$ cat config.mk
export PLATFORM = ihp-sg13g2
export DESIGN_NAME = bitrev_arbiter
export DESIGN_NICKNAME = d
export VERILOG_FILES = /design/src/rtl/bitrev_arbiter.sv
export SDC_FILE = /design/constraint.sdc
export NUM_CORES = 1
export LEC_CHECK = 0
export BUFFER_PORTS_ARGS = -buffer_cell sg13g2_buf_2
export CELL_PAD_IN_SITES_DETAIL_PLACEMENT = 1
export CELL_PAD_IN_SITES_GLOBAL_PLACEMENT = 1
export CORE_AREA = 18 18 81 84
export CTS_CLUSTER_SIZE = 8
export DETAILED_ROUTE_END_ITERATION = 12
export DIE_AREA = 0 0 99 102
export PLACE_DENSITY_LB_ADDON = 0.2
export SLEW_MARGIN = 10
export SYNTH_ARGS = -nofsm -noshare
export SYNTH_HDL_FRONTEND = slang
export SYNTH_SLANG_ARGS = --single-unit
$ cat constraint.sdc
create_clock -name clk -period 2.1 [get_ports clk]
set_input_delay 0.42 -clock clk [delete_from_list [all_inputs] [get_ports clk]]
set_output_delay 0.42 -clock clk [all_outputs]
set_load 0.1 [all_outputs]
$ cat src/rtl/bitrev_arbiter.sv
// Two-requester round-robin arbiter feeding a single-entry output register that holds the bit-reversed word.
// Define BITREV_ARBITER_STATS_EN to add saturating per-requester grant counters (grant_cnt0/grant_cnt1).
module bitrev_arbiter #(
  parameter int DATA_WIDTH = 8
) (
  input  logic                  clk,
  input  logic                  rst_n,
  input  logic                  s0_valid,
  input  logic                  s1_valid,
  output logic                  s0_ready,
  output logic                  s1_ready,
  input  logic [DATA_WIDTH-1:0] s0_data,
  input  logic [DATA_WIDTH-1:0] s1_data,
  output logic                  m_valid,
  input  logic                  m_ready,
  output logic [DATA_WIDTH-1:0] m_data,
  output logic                  m_src
`ifdef BITREV_ARBITER_STATS_EN
  ,
  output logic [15:0]           grant_cnt0,
  output logic [15:0]           grant_cnt1
`endif
);

  typedef enum logic {
    ST_EMPTY = 1'b0,
    ST_FULL  = 1'b1
  } state_t;

  state_t                r_state;
  logic                  r_last_grant;
  logic [DATA_WIDTH-1:0] r_data;
  logic                  r_src;

  logic                  w_accept;
  logic                  w_grant0;
  logic                  w_grant1;
  logic                  w_grant;
  logic [DATA_WIDTH-1:0] w_word;

  function automatic logic [DATA_WIDTH-1:0] bit_reverse(input logic [DATA_WIDTH-1:0] d);
    logic [DATA_WIDTH-1:0] r;
    r = '0;
    for (int i = 0; i < DATA_WIDTH; i++) begin
      r[i] = d[DATA_WIDTH-1-i];
    end
    return r;
  endfunction

  // rst_n gates acceptance so no ready can rise while reset is held.
  assign w_accept = rst_n && ((r_state == ST_EMPTY) || m_ready);
  assign w_grant0 = w_accept && s0_valid && (!s1_valid || r_last_grant);
  assign w_grant1 = w_accept && s1_valid && (!s0_valid || !r_last_grant);
  assign w_grant  = w_grant0 || w_grant1;
  assign w_word   = w_grant1 ? s1_data : s0_data;

  assign s0_ready = w_grant0;
  assign s1_ready = w_grant1;

  assign m_valid  = (r_state == ST_FULL);
  assign m_data   = r_data;
  assign m_src    = r_src;

  always_ff @(posedge clk or negedge rst_n) begin
    if (!rst_n) begin
      r_state      <= ST_EMPTY;
      r_data       <= '0;
      r_src        <= 1'b0;
      r_last_grant <= 1'b1;
    end else begin
      case (r_state)
        ST_EMPTY: begin
          if (w_grant) begin
            r_state      <= ST_FULL;
            r_data       <= bit_reverse(w_word);
            r_src        <= w_grant1;
            r_last_grant <= w_grant1;
          end
        end
        ST_FULL: begin
          // A grant here implies m_ready, so the old result leaves as the new one loads.
          if (w_grant) begin
            r_state      <= ST_FULL;
            r_data       <= bit_reverse(w_word);
            r_src        <= w_grant1;
            r_last_grant <= w_grant1;
          end else if (m_ready) begin
            r_state      <= ST_EMPTY;
          end
        end
        default: r_state <= ST_EMPTY;
      endcase
    end
  end

`ifdef BITREV_ARBITER_STATS_EN
  logic [15:0] r_grant_cnt0;
  logic [15:0] r_grant_cnt1;

  function automatic logic [15:0] sat_inc(input logic [15:0] c);
    return (c == 16'hFFFF) ? c : c + 16'd1;
  endfunction

  always_ff @(posedge clk or negedge rst_n) begin
    if (!rst_n) begin
      r_grant_cnt0 <= '0;
      r_grant_cnt1 <= '0;
    end else begin
      if (w_grant0) r_grant_cnt0 <= sat_inc(r_grant_cnt0);
      if (w_grant1) r_grant_cnt1 <= sat_inc(r_grant_cnt1);
    end
  end

  assign grant_cnt0 = r_grant_cnt0;
  assign grant_cnt1 = r_grant_cnt1;
`endif

endmodule

==> results of run 1 <==
## critical path, stage by stage
cell and delay (ns):
sg13g2_buf_2 0.05, sg13g2_nand2b_2 0.08, sg13g2_and2_1 0.10, sg13g2_nand3_1 0.13, sg13g2_inv_1 0.05, sg13g2_buf_2 0.21
## per-layer routing
metal	GRT usage	vias to the layer above	share of wire
Metal5	0	-	0
Metal4	0	0	0.00044
Metal3	0.0565	2	0.46
Metal2	0.0780	168	0.54
Metal1	-	227	-
## synthesized netlist by cell type (2+ instances only)
library cell,n,share of area
sg13g2_dfrbpq_1,11,0.56
sg13g2_inv_1,3,0.017
sg13g2_mux2_1,16,0.30
sg13g2_nand2_1,2,0.015
sg13g2_o21ai_1,2,0.019
## metrics by stage
stage               hold slack [ns]  setup slack, ns  cell area [µm²]
global route                  0.340            0.567             1290
finish                        0.315            0.622             1290
global placement              0.299            0.634             1260
floorplan                     0.285            0.619              967
CTS                           0.320            0.620             1290
detailed placement            0.301            0.622             1260
## layout make-up
type | instances | area (µm²)
clock inverters | 1 | 5.44
multi-input cells | 26 | 388
clock buffers | 3 | 27.2
repair buffers | 35 | 312
inverters | 3 | 16.3
fillers | 297 | 2720
flip-flops and latches | 11 | 539
## state kept, by name (all words and copies together) (netlist names)
name	flops
m_data	8
m_src	1
m_valid	1
r_last_grant	1
## how the worst max path moves through the flow
stage,end,cells after the start,slack (ns)
floorplan,s1_ready,4,0.62
global placement,s0_ready,6,0.63
detailed placement,s0_ready,6,0.62
CTS,s0_ready,6,0.62
global route,s0_ready,6,0.57
finish,s0_ready,6,0.62
## report_power, final
group,internal (mW),switching [mW]
logic,0.0674,0.182
clock network,0.0300,0.0446
registers,0.334,0.0145
total,0.431,0.241
## logic make-up (layout without fill, tap and decap cells)
family	count (synthesis)	after routing	synth area share
compound gates	3	3	0.0319
buf+inv	5	42	0.0413
flops	11	11	0.557
mux	16	16	0.300
simple gates	7	7	0.0694
==> results.cfg, run 1 <==
[run_status]
status = completed

[global_route]
grt_first_pass_wirelength_um = 3380
gr-usage-all-layers = 0.0332
globalRoute.totalOverflow = 0
first_global_vias = 463
grt_start_max_net_pins = 9
antenna_found_initial = 0

[detailed_routing]
wl_metal3_um = 1040
antenna_violating_nets_post_route = 0
drt_pass1_iterations = 3
drc = 0
dr.first_iter.drc_count = 28
detail_route.wirelength.metal2_um = 1240
routed-wl-metal4_um = 1
routed_wire_length_per_instance_um = 28.9
viasPerCell = 5.03
num_vias = 397
final_wirelength_um = 2280

[hold_path]
hp-class = register to register
worst_hold_path.endpoint = m_valid
holdPathStages = 2
worst_hold_startpoint = m_valid

[setup_path]
critical_path.endpoint_type = output pin
cp.arrival_ns = 1.06
cp.required_ns = 1.68
timing.rr.end = m_data[3]
r2r_setup_slack_ns = 1.03
worst_setup_path_start_kind = input pin
worstReg2RegStart = r_last_grant
r2r.worst_path.cells = 5
worstPathMaxFanout = 3
path_class = input pin to output pin
cp-startpoint = m_ready

[final_layout]
final_non_filler_cell_total = 79
num_antenna_cells = 0
design.final.nets = 101
leading_cell_types_in_the_layout_fill_and_taps_excluded = sg13g2_buf_2 (35), sg13g2_mux2_1 (16), sg13g2_dfrbpq_1 (11)
fin_util = 0.321
syn2layout_area_growth_pct = 33.2
final_layout_size_suffix_gt1_frac = 0.456
commonest_non_fill_non_tap_cell_in_the_layout = sg13g2_buf_2

[synth]
synth.yosys.seq_area_share = 0.557
synth_area_per_cell_um2 = 23.0
post_synth_inst_count = 42
synth-warning-count = 1
ys.flop_type = sg13g2_dfrbpq_1
synth_fp_nets = 63
ys_seq_elements = 11
synth_cell_types = 13
netlist_area_um2 = 967

[floorplan]
core_region_area_um2 = 4010
std_cell_rows = 17
floorplan.die.height_um = 102
initial_core_util = 0.241
dieWidth_um = 99
dieArea_um2 = 10100
tapCellCount = 0
design.portCount = 33

[sta]
finalHoldViolCount = 0
finalCriticalPeriod_ns = 1.48
pins_over_their_fanout_limit = 0
finalSetupViolations = 0
timing.slew.headroom = 0.902
slew_violations = 0
grt_setup_unrepaired = false
timing.clock.skew_ns = 0.00338
totalNegativeSetupSlack_ns = 0
final.period_utilization = 0.704
max_freq_mhz = 676
max_slew.worst_pin.slew_ns = 0.246

[power]
design_power_total_mw = 0.672
pwr_density_cell_nw_per_um2 = 522
power.ir.vdd_worst_uv = 1680
power.leakage_nw = 170

[clock_network]
tritoncts = built
cts_inserted_buffers = 3
post_cts_resize_count = 0
cts_root_buf = sg13g2_buf_2
clock_sinks = 11
clock_path_buffers = 2
clock_edge_transition_at_the_registers_on_the_reported_setup_and_hold_paths_ns = 0.06
post-cts-setup-buffers = 0
cts_hold_buffers = 0
clkLatencyLatePin_ns = 0.17
ctsHtreeMaxLevel = 1

[place]
placement.io_buffers = 32
gp_congestion = 0.512
place_hpwl_um = 1920
dpl.cell_count = 75

[flow_run]
max_cap_violations = 0
No activity file was read; power rests on OpenSTA's default activity.
==> run 2, diff against run 1 <==
==> constraint.sdc (replaced) <==
create_clock -name clk -period 1.4 [get_ports clk]
set_input_delay 0.28 -clock clk [delete_from_list [all_inputs] [get_ports clk]]
set_output_delay 0.28 -clock clk [all_outputs]
set_load 0.1 [all_outputs]
==> results.cfg, run 2 (synthesized netlist as in run 1, its figures left out) <==
[setup_path]
cp-startpoint = r_last_grant
cp.arrival_ns = 0.85
cp.required_ns = 1.12
cp_slowest_cell = sg13g2_dfrbpq_1
timing.critical_path.buf_inv = 2
timing.critical_path.max_delay_family = buffers and inverters
worst_setup_path_start_kind = register
cpPeakStageDelay_ns = 0.21
worstPathMaxFanout = 3
path_class = register to output pin
worstReg2RegStart = r_last_grant
critical_path.endpoint_type = output pin
timing.critical_path.cells = nand2b_1 -> nand4_1 -> inv_1 -> buf_16

[global_route]
first_global_vias = 489
grt_first_pass_wirelength_um = 3340
grt_start_max_net_pins = 9
antenna_found_initial = 0
gr-usage-all-layers = 0.0319
globalRoute.totalOverflow = 0

[clock_network]
tritoncts = built
cts_hold_buffers = 0
post-cts-setup-buffers = 0
clock_edge_transition_at_the_registers_on_the_reported_setup_and_hold_paths_ns = 0.07
post_cts_resize_count = 0
cts_inserted_buffers = 3
clock_path_buffers = 2
clkLatencyLatePin_ns = 0.17
cts_root_buf = sg13g2_buf_2
ctsHtreeMaxLevel = 1
clock_sinks = 11

[sta]
finalHoldViolCount = 0
finalCriticalPeriod_ns = 1.13
finalSetupViolations = 0
grt_setup_unrepaired = false
timing.clock.skew_ns = 0.00301
timing.slew.headroom = 0.907
max_freq_mhz = 882
max_slew.worst_pin.slew_ns = 0.232
totalNegativeSetupSlack_ns = 0
hold_slack_ns = 0.317
final.period_utilization = 0.810
slew_violations = 0
pins_over_their_fanout_limit = 0

[detailed_routing]
routed_wire_length_per_instance_um = 28.0
dr.first_iter.drc_count = 5
drt_pass1_iterations = 2
viasPerCell = 4.96
num_vias = 392
final_wirelength_um = 2210
wl_metal3_um = 994
detail_route.wirelength.metal2_um = 1220
drc = 0
antenna_violating_nets_post_route = 0
routed-wl-metal4_um = 0

[final_layout]
num_antenna_cells = 0
commonest_non_fill_non_tap_cell_in_the_layout = sg13g2_buf_2
largest_reg_flops = 8
leading_cell_types_in_the_layout_fill_and_taps_excluded = sg13g2_buf_2 (34), sg13g2_mux2_1 (16), sg13g2_dfrbpq_1 (11)
final_layout_size_suffix_gt1_frac = 0.468
syn2layout_area_growth_pct = 38.6
design.final.nets = 101

[floorplan]
dieArea_um2 = 10100
std_cell_rows = 17
core_region_area_um2 = 4010
tapCellCount = 0
design.portCount = 33
dieWidth_um = 99
initial_core_util = 0.241
floorplan.die.height_um = 102

[hold_path]
worst_hold_startpoint = s0_valid
hp-class = input pin to register

[power]
pwr_density_cell_nw_per_um2 = 759
power.leakage_nw = 169
power.ir.vdd_worst_uv = 2150

[place]
gp_congestion = 0.519
placement.io_buffers = 32

[flow_run]
max_cap_violations = 0

[run_status]
status = completed
## run 2: cell types whose count changed in the layout (fill, tap and decap cells not counted)
cell           change
sg13g2_buf_1       -1
sg13g2_buf_8       +1
sg13g2_buf_16      +1
sg13g2_buf_2       -1
## run 2: worst paths after layout
path                       depth (start not counted)            to  slack (ns)
min in group asynchronous                          1     m_data[7]        0.35
max in group asynchronous                          2     m_data[4]        0.81
max reg2reg                                        5     m_data[5]        0.37
min reg2reg                                        2       m_valid        0.32
min                                                3  r_last_grant        0.32
max                                                4      s1_ready        0.27
## run 2: metal layers
metal	part of all wire	global-route usage	up-vias
Metal5	0	0	-
Metal4	0	0	0
Metal3	0.45	0.0502	0
Metal2	0.55	0.0804	164
Metal1	-	-	228
## run 2: layout make-up
cell class / count / area (µm²)
fillers: 287 / 2670
flip-flops and latches: 11 / 539
multi-input cells: 26 / 388
repair buffers: 35 / 365
clock buffers: 3 / 27.2
inverters: 3 / 16.3
clock inverters: 1 / 5.44
## run 2: per-stage QoR
stage	total power [mW]	utilization	worst slack [ns]	cells	instance area [µm²]
final	1.02	0.334	0.266	79	1340
after global routing	1.06	0.334	0.163	79	1340
after CTS	1.03	0.334	0.246	79	1340
after detailed placement	0.917	0.326	0.198	75	1310
after global placement	0.915	0.326	0.237	75	1310
after floorplan	0.819	-	0.0619	42	967
## run 2: worst min-delay path: stages
cell	delay [ns]
sg13g2_buf_2	0.07
sg13g2_nand3_1	0.06
sg13g2_o21ai_1	0.05
## run 2: power breakdown
group	internal, mW	switching (mW)
Sequential	0.501	0.0212
Combinational	0.111	0.271
Clock	0.0451	0.0689
==> run 3, diff against run 2 <==
==> constraint.sdc (replaced) <==
create_clock -name clk -period 1 [get_ports clk]
set_input_delay 0.2 -clock clk [delete_from_list [all_inputs] [get_ports clk]]
set_output_delay 0.2 -clock clk [all_outputs]
set_load 0.1 [all_outputs]
==> results.cfg, run 3 (synthesized netlist as in run 1, its figures left out) <==
[global_route]
first_global_vias = 500
grt_first_pass_wirelength_um = 3570
antenna_found_initial = 0
globalRoute.totalOverflow = 0
grt_start_max_net_pins = 9
gr-usage-all-layers = 0.0345

[setup_path]
r2r_setup_slack_ns = 0.03
cpPeakStageDelay_ns = 0.20
worst_setup_path_start_kind = register
path_class = register to output pin
cp.required_ns = 0.80
r2r.worst_path.cells = 8
cp_slowest_cell = sg13g2_dfrbpq_2
worstPathMaxFanout = 2
timing.critical_path.max_delay_family = buffers and inverters
cp.arrival_ns = 0.80
timing.critical_path.buf_inv = 3
timing.rr.end = m_src
timing.critical_path.cells = nand2b_1 -> nand4_1 -> buf_2 -> inv_4 -> buf_16
critical_path.endpoint_type = output pin
worstReg2RegStart = m_valid

[final_layout]
largest_reg_flops = 8
layout.cell_area.non_filler_um2 = 1490
fillers = 289
commonest_non_fill_non_tap_cell_in_the_layout = sg13g2_buf_2
num_antenna_cells = 0
syn2layout_area_growth_pct = 53.7
final_non_filler_cell_total = 90
final_layout_size_suffix_gt1_frac = 0.478
design.final.nets = 112
fin_util = 0.371
leading_cell_types_in_the_layout_fill_and_taps_excluded = sg13g2_buf_2 (34), sg13g2_mux2_1 (16), sg13g2_buf_1 (11)

[place]
placement.io_buffers = 32
placed_cell_areas_um2 = 1380
dpl.cell_count = 78
preCtsSetupSlack_ns = -0.00373
place_hpwl_um = 1950
gp_congestion = 0.535

[sta]
final.period_utilization = 0.996
timing.slew.headroom = 0.914
max_freq_mhz = 1000
grt_setup_unrepaired = true
timing.clock.skew_ns = 0.00152
timing.final.ws_setup_ns = 0.00427
finalCriticalPeriod_ns = 0.996
slew_violations = 0
max_slew.worst_pin.slew_ns = 0.217
finalSetupViolations = 0
finalHoldViolCount = 0
pins_over_their_fanout_limit = 0

[detailed_routing]
dr.first_iter.drc_count = 15
antenna_violating_nets_post_route = 0
drt_pass1_iterations = 3
num_vias = 450
drc = 0
viasPerCell = 5.00
final_wirelength_um = 2390
routed_wire_length_per_instance_um = 26.5

[power]
power.ir.vdd_worst_uv = 2440
pwr_density_cell_nw_per_um2 = 985
power.leakage_nw = 160

[clock_network]
clock_sinks = 11
cts_root_buf = sg13g2_buf_2
cts_inserted_buffers = 3
clock_path_buffers = 2
ctsHtreeMaxLevel = 1
tritoncts = built
clkLatencyLatePin_ns = 0.16
clock_edge_transition_at_the_registers_on_the_reported_setup_and_hold_paths_ns = 0.06
cts_hold_buffers = 0

[run_status]
status = completed

[floorplan]
floorplan.die.height_um = 102
dieArea_um2 = 10100
design.portCount = 33
tapCellCount = 0
initial_core_util = 0.241
std_cell_rows = 17
core_region_area_um2 = 4010
dieWidth_um = 99

[hold_path]
hp-class = input pin to asynchronous set/reset pin

[flow_run]
max_cap_violations = 0
run 3: report_power, final:
part	switching, mW	internal (mW)
Clock	0.0899	0.0629
Sequential	0.0297	0.706
Combinational	0.393	0.183
run 3: through the flow:
stage               power (mW)  TNS [ns]  hold slack [ns]
global route              1.52    -0.660            0.230
detailed placement        1.31   -0.0126            0.295
floorplan                 1.15   -0.0198            0.286
finish                    1.46         0            0.232
global placement          1.31         0            0.292
CTS                       1.47         0            0.229
run 3: layout make-up:
cell class	count	area, µm²	share of cell area
Clock buffer	3	27.2	0.0183
Clock inverter	1	5.44	0.00366
Inverter	3	23.6	0.0159
Multi-Input combinational cell	26	388	0.261
Sequential cell	11	543	0.365
Timing Repair Buffer	46	499	0.336
run 3: how the worst max path moves through the flow:
stage	to	slack, ns	start	depth (start not counted)
6_report	s1_ready	0.004	r_last_grant	5
2_1_floorplan	m_src	-0.02	m_valid	5
3_5_place_dp	s1_ready	-0.004	m_ready	6
4_1_cts	s1_ready	0.01	r_last_grant	5
3_3_place_gp	m_data[0]	0.008	m_ready	6
5_1_grt	s1_ready	-0.09	r_last_grant	5
run 3: repair_timing:
action / 4_1_cts / 5_1_grt
endpoints found under the hold margin: 0 / 0
gates resized for setup: 3 / 1
setup buffers: 4 / 5
pin swaps: 2 / 1
endpoints found under the setup margin: 2 / 10
run 3: layer usage:
layer	vias up	wire (µm)	track usage
Metal1	252	-	-
Metal2	190	1280	0.0903
Metal3	8	1070	0.0517
Metal4	0	40	0
Metal5	-	0	0
